`config.mk`:
```
export PLATFORM = asap7
export DESIGN_NAME = mem_arbiter
export DESIGN_NICKNAME = d
export VERILOG_FILES = /design/src/rtl/cpu_pkg.sv /design/src/rtl/mem_arb_rr.sv /design/src/rtl/mem_arbiter.sv
export SDC_FILE = /design/constraint.sdc
export NUM_CORES = 1
export LEC_CHECK = 0
export ABC_CLOCK_PERIOD_IN_PS = 490
export BUFFER_PORTS_ARGS = -buffer_cell BUFx2_ASAP7_75t_R
export CAP_MARGIN = 10
export CORE_ASPECT_RATIO = 0.8
export CORE_MARGIN = 1
export CORE_UTILIZATION = 40
export CORNER = TC
export DETAILED_ROUTE_END_ITERATION = 8
export GPL_TIMING_DRIVEN = 0
export MAX_ROUTING_LAYER = M5
export PLACE_DENSITY = 0.67
export SLEW_MARGIN = 10
export SYNTH_ARGS = -nofsm -noshare
export SYNTH_HDL_FRONTEND = slang
export SYNTH_SLANG_ARGS = --single-unit
```
`constraint.sdc`:
```
# times in ps, capacitances in fF
create_clock -name clk_i -period 490 [get_ports clk_i]
set_clock_uncertainty 10 [all_clocks]
set_input_delay 49 -clock clk_i [delete_from_list [all_inputs] [get_ports clk_i]]
set_output_delay 49 -clock clk_i [all_outputs]
set_load 10 [all_outputs]
```
`src/rtl/cpu_pkg.sv`:
```
// Shared CPU-side definitions used by the memory arbiter.
//   ADDR_W / DATA_W : unified memory address and data widths
//   arb_state_e     : arbiter FSM states
//   port_e          : requester identity, used for last_grant / ownership
//   GNT_IF / GNT_D  : bit positions in the one-hot grant vector
package cpu_pkg;
  localparam int ADDR_W = 32;
  localparam int DATA_W = 32;

  typedef enum logic [1:0] {
    IDLE    = 2'd0,
    IF_BUSY = 2'd1,
    D_BUSY  = 2'd2
  } arb_state_e;

  typedef enum logic {
    PORT_IF = 1'b0,
    PORT_D  = 1'b1
  } port_e;

  localparam int GNT_IF = 0;
  localparam int GNT_D  = 1;
endpackage

```
`src/rtl/mem_arb_rr.sv`:
```
// 2-way round-robin picker.
//   if_elig_i, d_elig_i : port may be granted this cycle
//   last_i              : port served most recently
//   gnt_o               : one-hot grant (GNT_IF / GNT_D), zero if nobody eligible
module mem_arb_rr
  import cpu_pkg::*;
(
  input  logic       if_elig_i,
  input  logic       d_elig_i,
  input  port_e      last_i,
  output logic [1:0] gnt_o
);

  always_comb begin
    gnt_o = 2'b00;
    if (if_elig_i && d_elig_i) begin
      // Tie: the port not served last wins.
      if (last_i == PORT_D) gnt_o[GNT_IF] = 1'b1;
      else                  gnt_o[GNT_D]  = 1'b1;
    end else if (if_elig_i) begin
      gnt_o[GNT_IF] = 1'b1;
    end else if (d_elig_i) begin
      gnt_o[GNT_D] = 1'b1;
    end
  end

endmodule

```
`src/rtl/mem_arbiter.sv`:
```
// Arbitrates instruction-fetch and data ports onto one shared unified memory.
// Ports:
//   clk_i, rst_i               : clock, async active-high reset
//   if_req_i/if_addr_i         : fetch request (held until if_ack_o)
//   if_data_o/if_ack_o         : registered fetch data, one-cycle completion pulse
//   d_req_i/d_we_i/d_addr_i/d_wdata_i : data request (held until d_ack_o)
//   d_rdata_o/d_ack_o          : registered load data, one-cycle completion pulse
//   stall_o                    : pipeline freeze while any request is outstanding
//   err_o                      : one-cycle pulse when a transaction is aborted on timeout
//   mem_*                      : shared memory bus; request fields held until ack/abort
// TIMEOUT (1..255) is the number of wait cycles after grant before abort.
module mem_arbiter
  import cpu_pkg::*;
#(
  parameter int TIMEOUT = 255
) (
  input  logic              clk_i,
  input  logic              rst_i,
  input  logic              if_req_i,
  input  logic [ADDR_W-1:0] if_addr_i,
  output logic [DATA_W-1:0] if_data_o,
  output logic              if_ack_o,
  input  logic              d_req_i,
  input  logic              d_we_i,
  input  logic [ADDR_W-1:0] d_addr_i,
  input  logic [DATA_W-1:0] d_wdata_i,
  output logic [DATA_W-1:0] d_rdata_o,
  output logic              d_ack_o,
  output logic              stall_o,
  output logic              err_o,
  output logic              mem_req_o,
  output logic              mem_we_o,
  output logic [ADDR_W-1:0] mem_addr_o,
  output logic [DATA_W-1:0] mem_wdata_o,
  input  logic [DATA_W-1:0] mem_rdata_i,
  input  logic              mem_ack_i
);

  // Abort fires on the edge where the counter already holds TIMEOUT-1,
  // i.e. TIMEOUT edges after the grant edge.
  localparam logic [7:0] TO_LAST = 8'(TIMEOUT - 1);

  arb_state_e        state_q, state_d;
  port_e             last_q, last_d;
  logic [7:0]        cnt_q, cnt_d;
  logic [DATA_W-1:0] if_data_q, if_data_d, d_rdata_q, d_rdata_d;
  logic              if_ack_q, if_ack_d, d_ack_q, d_ack_d, err_q, err_d;
  logic              mem_req_q, mem_req_d, mem_we_q, mem_we_d;
  logic [ADDR_W-1:0] mem_addr_q, mem_addr_d;
  logic [DATA_W-1:0] mem_wdata_q, mem_wdata_d;

  logic       pick_if, pick_d, done, arb_go;
  port_e      owner, pick_last;
  logic [1:0] gnt;

  assign owner = (state_q == D_BUSY) ? PORT_D : PORT_IF;

  // A port whose ack is high this cycle still shows its old request; it is
  // not eligible. The port finishing now is masked too so that a completing
  // transaction can only hand over to the other side.
  assign pick_if   = if_req_i & ~if_ack_q & (state_q != IF_BUSY);
  assign pick_d    = d_req_i  & ~d_ack_q  & (state_q != D_BUSY);
  assign pick_last = (state_q == IDLE) ? last_q : owner;

  mem_arb_rr u_rr (
    .if_elig_i (pick_if),
    .d_elig_i  (pick_d),
    .last_i    (pick_last),
    .gnt_o     (gnt)
  );

  always_comb begin
    state_d     = state_q;
    last_d      = last_q;
    cnt_d       = cnt_q;
    if_data_d   = if_data_q;
    d_rdata_d   = d_rdata_q;
    if_ack_d    = 1'b0;
    d_ack_d     = 1'b0;
    err_d       = 1'b0;
    mem_req_d   = mem_req_q;
    mem_we_d    = mem_we_q;
    mem_addr_d  = mem_addr_q;
    mem_wdata_d = mem_wdata_q;
    done        = 1'b0;
    arb_go      = 1'b0;

    case (state_q)
      IDLE: arb_go = 1'b1;
      IF_BUSY, D_BUSY: begin
        if (mem_ack_i) begin
          done = 1'b1;
          if (owner == PORT_IF) begin
            if_data_d = mem_rdata_i;
            if_ack_d  = 1'b1;
          end else begin
            if (!mem_we_q) d_rdata_d = mem_rdata_i;
            d_ack_d = 1'b1;
          end
        end else if (cnt_q == TO_LAST) begin
          done  = 1'b1;
          err_d = 1'b1;
          if (owner == PORT_IF) if_ack_d = 1'b1;
          else                  d_ack_d  = 1'b1;
        end else begin
          cnt_d = cnt_q + 8'd1;
        end
        if (done) begin
          last_d    = owner;
          mem_req_d = 1'b0;
          state_d   = IDLE;
          arb_go    = 1'b1;
        end
      end
      default: state_d = IDLE;
    endcase

    // Grant (from IDLE, or straight from a completing BUSY state).
    if (arb_go) begin
      if (gnt[GNT_IF]) begin
        state_d     = IF_BUSY;
        mem_req_d   = 1'b1;
        mem_we_d    = 1'b0;
        mem_addr_d  = if_addr_i;
        mem_wdata_d = '0;
        cnt_d       = 8'd0;
      end else if (gnt[GNT_D]) begin
        state_d     = D_BUSY;
        mem_req_d   = 1'b1;
        mem_we_d    = d_we_i;
        mem_addr_d  = d_addr_i;
        mem_wdata_d = d_wdata_i;
        cnt_d       = 8'd0;
      end
    end
  end

  always_ff @(posedge clk_i or posedge rst_i) begin
    if (rst_i) begin
      state_q     <= IDLE;
      last_q      <= PORT_IF;
      cnt_q       <= 8'd0;
      if_data_q   <= '0;
      d_rdata_q   <= '0;
      if_ack_q    <= 1'b0;
      d_ack_q     <= 1'b0;
      err_q       <= 1'b0;
      mem_req_q   <= 1'b0;
      mem_we_q    <= 1'b0;
      mem_addr_q  <= '0;
      mem_wdata_q <= '0;
    end else begin
      state_q     <= state_d;
      last_q      <= last_d;
      cnt_q       <= cnt_d;
      if_data_q   <= if_data_d;
      d_rdata_q   <= d_rdata_d;
      if_ack_q    <= if_ack_d;
      d_ack_q     <= d_ack_d;
      err_q       <= err_d;
      mem_req_q   <= mem_req_d;
      mem_we_q    <= mem_we_d;
      mem_addr_q  <= mem_addr_d;
      mem_wdata_q <= mem_wdata_d;
    end
  end

  assign if_data_o   = if_data_q;
  assign d_rdata_o   = d_rdata_q;
  assign if_ack_o    = if_ack_q;
  assign d_ack_o     = d_ack_q;
  assign err_o       = err_q;
  assign mem_req_o   = mem_req_q;
  assign mem_we_o    = mem_we_q;
  assign mem_addr_o  = mem_addr_q;
  assign mem_wdata_o = mem_wdata_q;
  assign stall_o     = (if_req_i & ~if_ack_q) | (d_req_i & ~d_ack_q);

endmodule
```
# After elaboration in Yosys (flattened, before gate mapping)
# Index checks and enable logic that the tools add are counted.
# totals
regBits,144
input_bits,134
out_inout_bits,134
wordCells,80
# classes
addsub,1
n_eq_ne,5
mux,45
bitwise_logic,9
reduce_logical,8
# ops
cell,count
$mux 32,4
$mux 8,6
$mux 1,28
$mux 2,5
$add 8x1->8 const B,1
$eq 8x8->1 const B,1
$and 1x1->1,4
$not 1->1,4
$pmux 2 s2,1
$reduce_and 2->1,2
$reduce_and 4->1,1
$reduce_and 3->1,1
$eq 2x1->1 const B,1
$eq 2x2->1 const B,1
$logic_not 2->1,1
$ne 2x1->1 const B,1
$ne 2x2->1 const B,1
$pmux 1 s2,1
$reduce_bool 2->1,1
$reduce_or 2->1,1
$logic_and 1x1->1,1
$or 1x1->1,1

# Depth between registers and ports, before layout
# Gate-level depths: netlist of the first run.
# logic_depth
word_depth,9
ltp_mapped,8
depth_no_buf,5

# Hierarchy
# Synthesis of the first run repeated with hierarchy kept, for this count alone.
# unflattened
cells_unflattened,666
area_unflattened_um2,97.861
# by_module_without_submodules
module,n_inst,cells_each,area_each_um2,seq_area_each_um2
mem_arbiter,1,663,97.584,54.588
mem_arb_rr,1,3,0.277,0.000

# Worst setup path after synthesis of the first run
# OpenSTA, ideal clock, no wires.
# synth_timing
kind,reg2reg
start,register cnt_q[3]
end,register mem_wdata_q[10] (netlist: mem_wdata_o[10])
setup_ps,20.4
t_arrival_ps,297.7
t_required_ps,459.6
setup_slack_ps,161.8
stages_incl_launch_ff,9
n_path_buf,3
period_less_slack_ps,328.2
path_cell_list,DFFASRHQNx1 -> OR4x1 -> OR5x1 -> BUFx3 -> AOI21x1 -> BUFx3 -> BUFx3 -> AND3x1 -> AO21x1
# synth_between
elab_chain_len,7
# synth_lines
element,line_no,text
"start, declared",mem_arbiter.sv:45,"logic [7:0] cnt_q, cnt_d;"
"start signal, assigned",mem_arbiter.sv:155,cnt_q <= cnt_d;
$eq 8x8->1,mem_arbiter.sv:100,end else if (cnt_q == TO_LAST) begin
$mux 1,mem_arbiter.sv:100,
$mux 1,mem_arbiter.sv:91,if (mem_ack_i) begin
$mux 1,mem_arbiter.sv:88,case (state_q)
$mux 1,mem_arbiter.sv:108,if (done) begin
$pmux 1 s2,mem_arbiter.sv:88,
$reduce_and 2->1 (no source line),-,
"end signal, assigned",mem_arbiter.sv:164,mem_wdata_q <= mem_wdata_d;
"end, declared",mem_arbiter.sv:50,"logic [DATA_W-1:0] mem_wdata_q, mem_wdata_d;"
# No other way between the ends. The select of a mux whose other input is x is not followed.
# A chain may end at the register's enable or synchronous reset.

# Worst setup path after layout of the first run
# layout_timing
start,register cnt_q[3]
end,register mem_addr_q[3] (netlist: mem_addr_o[3])
# layout_between
elab_chain_len,7
# layout_lines
element,line_no,text
$eq 8x8->1,mem_arbiter.sv:100,
$mux 1,mem_arbiter.sv:100,
$mux 1,mem_arbiter.sv:91,
$mux 1,mem_arbiter.sv:88,
$mux 1,mem_arbiter.sv:108,
$pmux 1 s2,mem_arbiter.sv:88,
$reduce_and 2->1 (no source line),-,
"end signal, assigned",mem_arbiter.sv:163,mem_addr_q <= mem_addr_d;
"end, declared",mem_arbiter.sv:49,"logic [ADDR_W-1:0] mem_addr_q, mem_addr_d;"
# No other way between the ends. The select of a mux whose other input is x is not followed.

==> summary.txt, run 1 <==
Status
  – Status: finished clean

Critical path
  – Worst flop-to-flop path startpoint: cnt_q[3]
  – CP Launch Type: flop
  – R2r worst-path depth: 8
  – Worst Path Class, Setup: flop to flop
  – Crit Path Max Fanout: 10
  – R2r setup slk: 120 ps
  – Reg2Reg Capture Point: mem_addr_o[3]
  – CP Data Arrival Time: 424 ps
  – CP required: 543 ps
  – CP endpoint kind: flop

Worst hold path
  – Hold Path Stages: 4
  – Min-Delay Endpoint: mem_wdata_o[18]
  – Hold Path Origin: d_wdata_i[18]
  – Hold Crit Class: input pin to flop

Placement
  – HPWL Detailed: 1860 um
  – Final RePlAce weighted congestion: 0.612
  – Dpl cell area: 128 um^2
  – PortBufs: 267

Die
  – Die height: 16.0 um
  – Initial Utilization: 0.409
  – IO Count: 268
  – Num rows: 51
  – Core Area: 240 um^2
  – Die Wd: 19.5 um
  – Die ar.: 313 um^2

Job
  – Max-Cap Viols: 0

Clock tree
  – Clk sinks: 144
  – # resized after CTS: 0
  – Clk buf depth: 2
  – Setup repair bufs after CTS: 0
  – CTS clk-pin slew, worst paths: 18 ps
  – CTS buffer count: 17
  – Clock Latency Late Sink: 83 ps
  – CTS tree: built
  – Root Buffer Master: BUFx4
  – # H-tree levels: 4

Synth
  – Post-synth top flop: DFFASRHQNx1
  – Avg Synthesized Cell Area: 0.145 um^2
  – Post-synthesis sequential area ratio: 0.556
  – Syn. warnings: 1
  – Area leader, netlist: DFFASRHQNx1
  – Cell variety after synth: 24
  – Synth Cell Area: 98.2 um^2
  – Cells after Synth: 677
  – Synth top cells by count: DFFASRHQNx1, INVx1, NAND2x1, AO21x1, OA21x2
  – Synth area leaders: DFFASRHQNx1, OA21x2, NAND2x1, AO21x1, INVx1
  – Synth top area share: 0.556
  – Most frequent cell after synthesis: DFFASRHQNx1
  – Yosys reg bits: 144
  – Async SR Flop Fraction: 1.00

Final layout
  – Diode count: 0
  – Share of cells above drive strength 1: 0.513
  – Post-Layout Inst Area: 146 um^2
  – Area Growth Syn to Fin: 48.7%
  – Final net count: 1415

Routing
  – Routed length on M3: 1200 um
  – Wire length per cell: 1.84 um
  – Final WL: 2570 um
  – Detailed Route Iter0 Violations: 159
  – Antenna viol nets, final: 0
  – Drt pass-1 iters: 3
  – Routed length on M2: 963 um
  – DRC: 0
  – Drt via density: 6.01
  – DR WL M4: 207 um
  – Vias: 8388

Timing
  – Worst slew margin: 0.646
  – Tmin final: 370 ps
  – Max Slew Vio Count: 0
  – Final hold violation count: 0
  – Worst hold margin: 2.61 ps
  – Worst Tran Pin Value: 113 ps
  – Unrepaired setup endpoints after global routing: false
  – Fmax: 2700 MHz
  – # setup viols final: 0
  – Period utilisation layout: 0.756

Power
  – Total power: 2480 uW
  – Leakage: 0.103 uW
  – Pwr Density: 17000 mW/mm^2
  – VDD IR max: 0.00420 V

GRT
  – Total congestion overflow: 0
  – Number of global-route vias before repair: 8020
  – Largest net degree at the start of global routing: 53
  – Gr usage total: 0.130
  – Global-route wire length before repair: 4050 um
## layout by cell type (no fill, tap or decap), types with 2 or more instances in the layout
cell type / n
AND2x2: 41
AND3x1: 41
AO21x1: 70
AOI21x1: 2
AOI22x1: 2
BUFx10: 17
BUFx2: 477
BUFx24: 2
BUFx3: 4
BUFx6f: 3
CKINVDCx5p33: 2
DFFASRHQNx1: 144
INVx1: 138
INVx4: 5
INVx5: 3
NAND2x1: 73
OA21x2: 69
OA22x2: 32
OAI21x1: 4
OR2x2: 2
OR3x1: 4
OR4x1: 3
OR5x1: 2
TIEHIx1: 144
## how the worst max path moves through the flow
stage	start	end	slack, ps	depth (start not counted)
after global placement	rst_i	mem_wdata_o[8]	-98	2
after detailed placement	cnt_q[3]	mem_wdata_o[10]	138	8
final	cnt_q[3]	mem_addr_o[3]	120	8
after floorplan	rst_i	cnt_q[0]	41	1
after CTS	cnt_q[3]	mem_addr_o[3]	123	8
after global routing	cnt_q[3]	mem_addr_o[3]	108	8
## routing by layer
metal	share of wire	global-route usage	up-vias
M6	0	-	0
M5	0.074	0.0461	0
M3	0.47	0.194	545
M1	-	-	3198
M4	0.081	0.0286	206
M7	0	-	-
M2	0.38	0.224	4439
## layout make-up
cell class                      count  area [um^2]
Buffer                             43         3.41
Clock buffer                       20         3.82
Clock inverter                     12         1.84
Fill cell                        1334         94.1
Inverter                          139         6.12
Multi-Input combinational cell    350         34.1
Sequential cell                   144         54.6
Tap cell                          102         2.97
Tie cell                          144         6.30
Timing Repair Buffer              442         33.0
## metrics by stage
step	TNS, ps	setup WS (ps)	utilization	std cells
3_5_place_dp	0	138	0.532	1191
2_1_floorplan	0	41.3	-	820
5_1_grt	0	108	0.608	1396
4_1_cts	0	123	0.606	1387
6_report	0	120	0.608	1396
3_3_place_gp	-12649	-97.6	0.529	1189
## kinds of logic (layout without fill, tap and decap cells)
group | count (synthesis) | in the layout | synth area share
DFF | 144 | 144 | 0.556
xor gates and xnor gates | 2 | 2 | 0.00327
AOI/OAI and AO/OA | 181 | 181 | 0.194
other | 1 | 144 | 0.000445
buffers and inverters | 182 | 656 | 0.0966
and+or+nand+nor | 167 | 167 | 0.150
## worst max-delay path: stages (launching register included)
cell and delay (ps):
DFFASRHQNx1 75, OR4x1 51, OR5x1 49, BUFx3 26, AOI21x1 16, BUFx3 30, BUFx2 39, OA22x2 31
BUFx2 18
## where the power goes
| part | internal (uW) | switching (uW) | leakage, uW |
|---|---|---|---|
| Combinational | 540 | 958 | 0.0697 |
| Clock | 174 | 154 | 0.00713 |
| Sequential | 574 | 79.0 | 0.0260 |
| Total | 1290 | 1190 | 0.103 |
## flip-flops by register name, summed over array words and instances, names as in the netlist, 2 cells and up
name and flops:
cnt_q 8, d_rdata_o 32, if_data_o 32, mem_wdata_o 32, mem_addr_o 32, state_q 2
## repair_timing
action,in CTS,in global routing
hold buffers,164,9
endpoints found under the setup margin,0,0
hold endpoints to repair,172,9
(Power assumes the default switching activity.)
==> inputs of run 2 (changes only) <==
--- a/config.mk
+++ b/config.mk
@@ -5,7 +5,7 @@
 export SDC_FILE = /design/constraint.sdc
 export NUM_CORES = 1
 export LEC_CHECK = 0
-export ABC_CLOCK_PERIOD_IN_PS = 490
+export ABC_CLOCK_PERIOD_IN_PS = 330
 export BUFFER_PORTS_ARGS = -buffer_cell BUFx2_ASAP7_75t_R
 export CAP_MARGIN = 10
 export CORE_ASPECT_RATIO = 0.8
@@ -15,7 +15,7 @@
 export DETAILED_ROUTE_END_ITERATION = 8
 export GPL_TIMING_DRIVEN = 0
 export MAX_ROUTING_LAYER = M5
-export PLACE_DENSITY = 0.67
+export PLACE_DENSITY = 0.69
 export SLEW_MARGIN = 10
 export SYNTH_ARGS = -nofsm -noshare
 export SYNTH_HDL_FRONTEND = slang
==> constraint.sdc (replaced) <==
# times in ps, capacitances in fF
create_clock -name clk_i -period 330 [get_ports clk_i]
set_clock_uncertainty 10 [all_clocks]
set_input_delay 33 -clock clk_i [delete_from_list [all_inputs] [get_ports clk_i]]
set_output_delay 33 -clock clk_i [all_outputs]
set_load 10 [all_outputs]
==> summary.txt, run 2 (synthesis gave the netlist of run 1 again) <==
Final layout
  – Area Growth Syn to Fin: 59.7%
  – Share of cells above drive strength 1: 0.567
  – Commonest cells after routing, fill and taps aside: BUFx2, DFFASRHQNx1, TIEHIx1
  – Most common cell after layout, fill and taps aside: BUFx2
  – Post-Layout Inst Area: 157 um^2
  – # fillers: 1243
  – Final net count: 1573
  – Diode count: 0
  – Seq. cell area: 54.6 um^2
  – Final core area utilization: 0.653
  – Area of the multi-input gates: 34.1 um^2

Power
  – Pwr Density: 23400 mW/mm^2
  – Int Pwr: 1910 uW
  – Leakage: 0.114 uW
  – VDD IR max: 0.00603 V
  – Clock group share of total power: 0.126
  – Share of total power in combinational logic: 0.609
  – Sequential power share: 0.265
  – NetSw: 1770 uW
  – Sw frac: 0.481

Die
  – IO Count: 268
  – Initial Utilization: 0.409
  – Die Wd: 19.5 um
  – Num rows: 51
  – Core Area: 240 um^2
  – Die ar.: 313 um^2
  – Die height: 16.0 um

Critical path
  – CP endpoint kind: flop
  – Worst path cell trace: BUFx2, INVx1, OR3x1, BUFx2, BUFx2, NAND2x1, OA21x2, BUFx2
  – Most frequent CP cell: BUFx2
  – CP Data Arrival Time: 381 ps
  – R2r setup slk: 4 ps
  – CP required: 385 ps
  – R2r worst-path depth: 8
  – Worst Path Class, Setup: flop to flop
  – CP max stage delay: 53 ps
  – Reg2Reg Capture Point: if_data_o[10]
  – Crit Path Max Fanout: 10
  – Worst flop-to-flop path startpoint: state_q[1]
  – Slowest CP cell: DFFASRHQNx1
  – CP Launch Type: flop

Routing
  – Drt pass-1 iters: 4
  – DR WL M4: 269 um
  – Drt via density: 6.00
  – Wire length per cell: 1.88 um
  – Routed length on M2: 1020 um
  – DRC: 0
  – Antenna viol nets, final: 0
  – Routed length on M3: 1420 um
  – Final WL: 2910 um
  – Vias: 9302
  – Detailed Route Iter0 Violations: 174
  – Top Metal Used: M5

Timing
  – Worst Tran Pin Value: 168 ps
  – Period utilisation layout: 0.987
  – Final WS setup: 4.34 ps
  – Fmax: 3070 MHz
  – Worst slew margin: 0.474
  – Tmin final: 326 ps
  – Unrepaired setup endpoints after global routing: true
  – Final hold violation count: 0
  – Worst hold margin: 4.70 ps
  – # setup viols final: 0
  – Max Slew Vio Count: 0

GRT
  – Total congestion overflow: 0
  – Largest net degree at the start of global routing: 58
  – Number of global-route vias before repair: 8526
  – Global-route wire length before repair: 4290 um
  – Gr usage total: 0.139

Placement
  – HPWL Detailed: 1890 um
  – Dpl cell area: 128 um^2
  – Place WS: -21.9 ps
  – PortBufs: 267
  – Final RePlAce weighted congestion: 0.620

Worst hold path
  – Min-Delay Endpoint: state_q[0]
  – Hold Path Origin: mem_ack_i
  – Hold Crit Class: input pin to flop
  – Hold Path Stages: 4

Clock tree
  – Root Buffer Master: BUFx4
  – Clk buf depth: 2
  – Clk sinks: 144
  – # H-tree levels: 4
  – CTS buffer count: 17
  – CTS clk-pin slew, worst paths: 15 ps
  – Clock Latency Late Sink: 83 ps
  – CTS tree: built

Job
  – Max-Cap Viols: 0

Status
  – Status: finished clean
-- run 2: cell types whose count changed in the layout (fill, tap and decap cells not counted), sizes merged --
cell / delta
BUF: +159
CKINVDC: -3
INV: -1
-- run 2: area by class of cell --
cell class,instances,area share
Buffer,42,0.0219
Clock buffer,21,0.0255
Clock inverter,8,0.00446
Inverter,139,0.0392
Multi-Input combinational cell,350,0.218
Sequential cell,144,0.348
Tap cell,102,0.0190
Tie cell,144,0.0401
Timing Repair Buffer,601,0.284
-- run 2: timing repair --
item,in CTS,in global routing
setup buffers,5,2
hold buffers,247,77
hold endpoints to repair,168,48
setup endpoints to repair,65,102
gates cloned,0,1
pin swaps,2,3
gates resized for setup,2,4
-- run 2: routing by layer --
metal  track usage  vias to the layer above
M1               -                     3511
M2           0.237                     4903
M3           0.206                      683
M4          0.0317                      205
M5          0.0520                        0
M6               -                        0
M7               -                        -
-- run 2: power groups by stage --
stage	Sequential [uW]	Clock, uW	Combinational, uW
3_3_place_gp	983	0	2100
5_1_grt	985	487	2300
3_5_place_dp	982	0	2110
6_report	973	464	2240
2_1_floorplan	970	0	1710
4_1_cts	972	471	2200
-- run 2: how the worst max path moves through the flow --
stage	from	endpoint	slack, ps	cells after the start
floorplan	cnt_q[3]	mem_wdata_o[10]	2	8
detailed placement	cnt_q[3]	mem_wdata_o[7]	-22	8
CTS	state_q[0]	mem_addr_o[29]	0.08	8
global placement	cnt_q[3]	mem_wdata_o[7]	-19	8
global route	state_q[1]	if_data_o[10]	-6	8
finish	state_q[1]	if_data_o[10]	4	8
-- run 2: metrics by stage --
stage	power, uW	std cells	setup TNS, ps
floorplan	2680	820	0
detailed placement	3090	1191	-766
CTS	3640	1472	0
global route	3770	1551	-40.5
global placement	3080	1189	-725
finish	3680	1551	0
-- run 2: worst max-delay path, delay by kind of cell, from the launching register on --
kind	cells	cell delay [ps]
AND/OR/NAND/NOR	2	53
flip-flops	1	53
buffers and inverters	5	162
AO/OA/AOI/OAI	1	24
==> inputs of run 3 (changes only) <==
--- a/config.mk
+++ b/config.mk
@@ -6,16 +6,14 @@
 export NUM_CORES = 1
 export LEC_CHECK = 0
 export ABC_CLOCK_PERIOD_IN_PS = 330
-export BUFFER_PORTS_ARGS = -buffer_cell BUFx2_ASAP7_75t_R
 export CAP_MARGIN = 10
 export CORE_ASPECT_RATIO = 0.8
 export CORE_MARGIN = 1
 export CORE_UTILIZATION = 40
 export CORNER = TC
 export DETAILED_ROUTE_END_ITERATION = 8
-export GPL_TIMING_DRIVEN = 0
+export DONT_BUFFER_PORTS = 1
 export MAX_ROUTING_LAYER = M5
-export PLACE_DENSITY = 0.69
 export SLEW_MARGIN = 10
 export SYNTH_ARGS = -nofsm -noshare
 export SYNTH_HDL_FRONTEND = slang
==> summary.txt, run 3 (synthesis gave the netlist of run 1 again) <==
Placement
  – HPWL Detailed: 1650 um
  – PortBufs: 0
  – Final RePlAce weighted congestion: 0.607

Die
  – Die height: 16.0 um
  – IO Count: 268
  – Die Wd: 19.5 um
  – Die ar.: 313 um^2
  – Core Area: 240 um^2
  – Num rows: 51
  – Initial Utilization: 0.409

Power
  – Int Pwr: 1790 uW
  – Leakage: 0.100 uW
  – Clock group share of total power: 0.137
  – Share of total power in combinational logic: 0.587
  – Sw frac: 0.495
  – Sequential power share: 0.276
  – NetSw: 1750 uW
  – Pwr Density: 24800 mW/mm^2
  – VDD IR max: 0.00589 V

Timing
  – # setup viols final: 0
  – Period utilisation layout: 0.968
  – Tmin final: 320 ps
  – Worst slew margin: 0.643
  – Max Slew Vio Count: 0
  – Worst hold margin: -15.2 ps
  – Worst Tran Pin Value: 114 ps
  – Setup TNS: 0 ps
  – Unrepaired setup endpoints after global routing: false
  – Final hold violation count: 16
  – Fmax: 3130 MHz

Final layout
  – Share of cells above drive strength 1: 0.498
  – Seq. cell area: 54.6 um^2
  – Area of the multi-input gates: 34.1 um^2
  – Diode count: 0
  – # fillers: 1136
  – Area Growth Syn to Fin: 45.5%
  – Final core area utilization: 0.595
  – Commonest cells after routing, fill and taps aside: BUFx2, DFFASRHQNx1, TIEHIx1
  – Final net count: 1374
  – Most common cell after layout, fill and taps aside: BUFx2

Job
  – Max-Cap Viols: 0

GRT
  – Global-route wire length before repair: 3720 um
  – Gr usage total: 0.120
  – Total congestion overflow: 0
  – Number of global-route vias before repair: 7018
  – Largest net degree at the start of global routing: 64

Critical path
  – CP Launch Type: flop
  – Reg2Reg Capture Point: mem_wdata_o[28]
  – Worst flop-to-flop path startpoint: cnt_q[6]
  – R2r worst-path depth: 7
  – Critical Path Sink: mem_wdata_o[28]
  – CP required: 384 ps
  – CP endpoint kind: flop
  – Crit Path Max Fanout: 12
  – Worst setup path start: cnt_q[6]
  – CP Data Arrival Time: 374 ps
  – R2r setup slk: 10 ps
  – Worst Path Class, Setup: flop to flop

Clock tree
  – Root Buffer Master: BUFx4
  – CTS clk-pin slew, worst paths: 17 ps
  – Clk sinks: 144
  – Clk buf depth: 2
  – CTS tree: built
  – Clock Latency Late Sink: 84 ps
  – CTS buffer count: 17
  – # H-tree levels: 4

Routing
  – Wire length per cell: 2.03 um
  – Routed length on M3: 1390 um
  – DR WL M4: 290 um
  – DRC: 0
  – Routed length on M2: 861 um
  – Drt via density: 6.25
  – Drt pass-1 iters: 4
  – Antenna viol nets, final: 0
  – Vias: 8473
  – Detailed Route Iter0 Violations: 174
  – Final WL: 2750 um

Status
  – Failing checks: negative hold slack
  – Status: complete, but fails checks

Worst hold path
  – Hold Crit Class: input pin to flop
==> run 3: area by class of cell <==
type	count	share of cell area
clock buffer	19	0.0262
clock inverter	13	0.0103
inverter	139	0.0428
multi-input combinational	350	0.239
sequential	144	0.382
tap	102	0.0208
tie	144	0.0441
timing repair buffer	444	0.235
==> run 3: critical path: stages, from the launching register on <==
cell         delay, ps
DFFASRHQNx1         63
OR4x1               51
OR5x1               55
AOI21x1             18
BUFx6f              23
BUFx3               30
AND3x1              30
AO21x1              18
==> run 3: worst min path at each step <==
stage               slack, ps        endpoint           start  depth (start not counted)
global placement           34    if_data_o[9]  mem_rdata_i[9]                          1
global route              -19  mem_addr_o[15]   if_addr_i[15]                          3
CTS                       -49  mem_wdata_o[4]    d_wdata_i[4]                          2
detailed placement         34    if_data_o[0]  mem_rdata_i[0]                          1
floorplan                  34    d_rdata_o[0]  mem_rdata_i[0]                          1
finish                    -15  mem_addr_o[28]   if_addr_i[28]                          3
==> run 3: what timing repair did <==
| item | in CTS | in global routing |
|---|---|---|
| hold buffers | 188 | 227 |
| setup buffers | 0 | 1 |
| hold endpoints to repair | 205 | 222 |
| endpoints found under the setup margin | 0 | 19 |
==> run 3: through the flow <==
| stage | instance area (um^2) | cells | total power (uW) | setup WS, ps |
|---|---|---|---|---|
| global route | 143 | 1355 | 3630 | 0.922 |
| CTS | 126 | 1125 | 3450 | 4.08 |
| detailed placement | 107 | 905 | 2800 | 6.20 |
| finish | 143 | 1355 | 3540 | 10.4 |
| floorplan | 105 | 820 | 2680 | 1.84 |
| global placement | 107 | 905 | 2790 | 17.5 |
==> run 3: power groups by stage <==
stage | Clock (uW) | Combinational, uW | Sequential [uW]
6_report | 484 | 2080 | 978
5_1_grt | 505 | 2140 | 990
4_1_cts | 492 | 1980 | 976
3_5_place_dp | 0 | 1820 | 987
3_3_place_gp | 0 | 1800 | 985
2_1_floorplan | 0 | 1710 | 970
==> run 3: routing by layer <==
layer  GRT usage  vias up  share of wire
M6             -        0              0
M4        0.0358      197           0.11
M3         0.183      711           0.51
M7             -        -              0
M1             -     3116              -
M5        0.0470        0          0.074
M2         0.190     4449           0.31
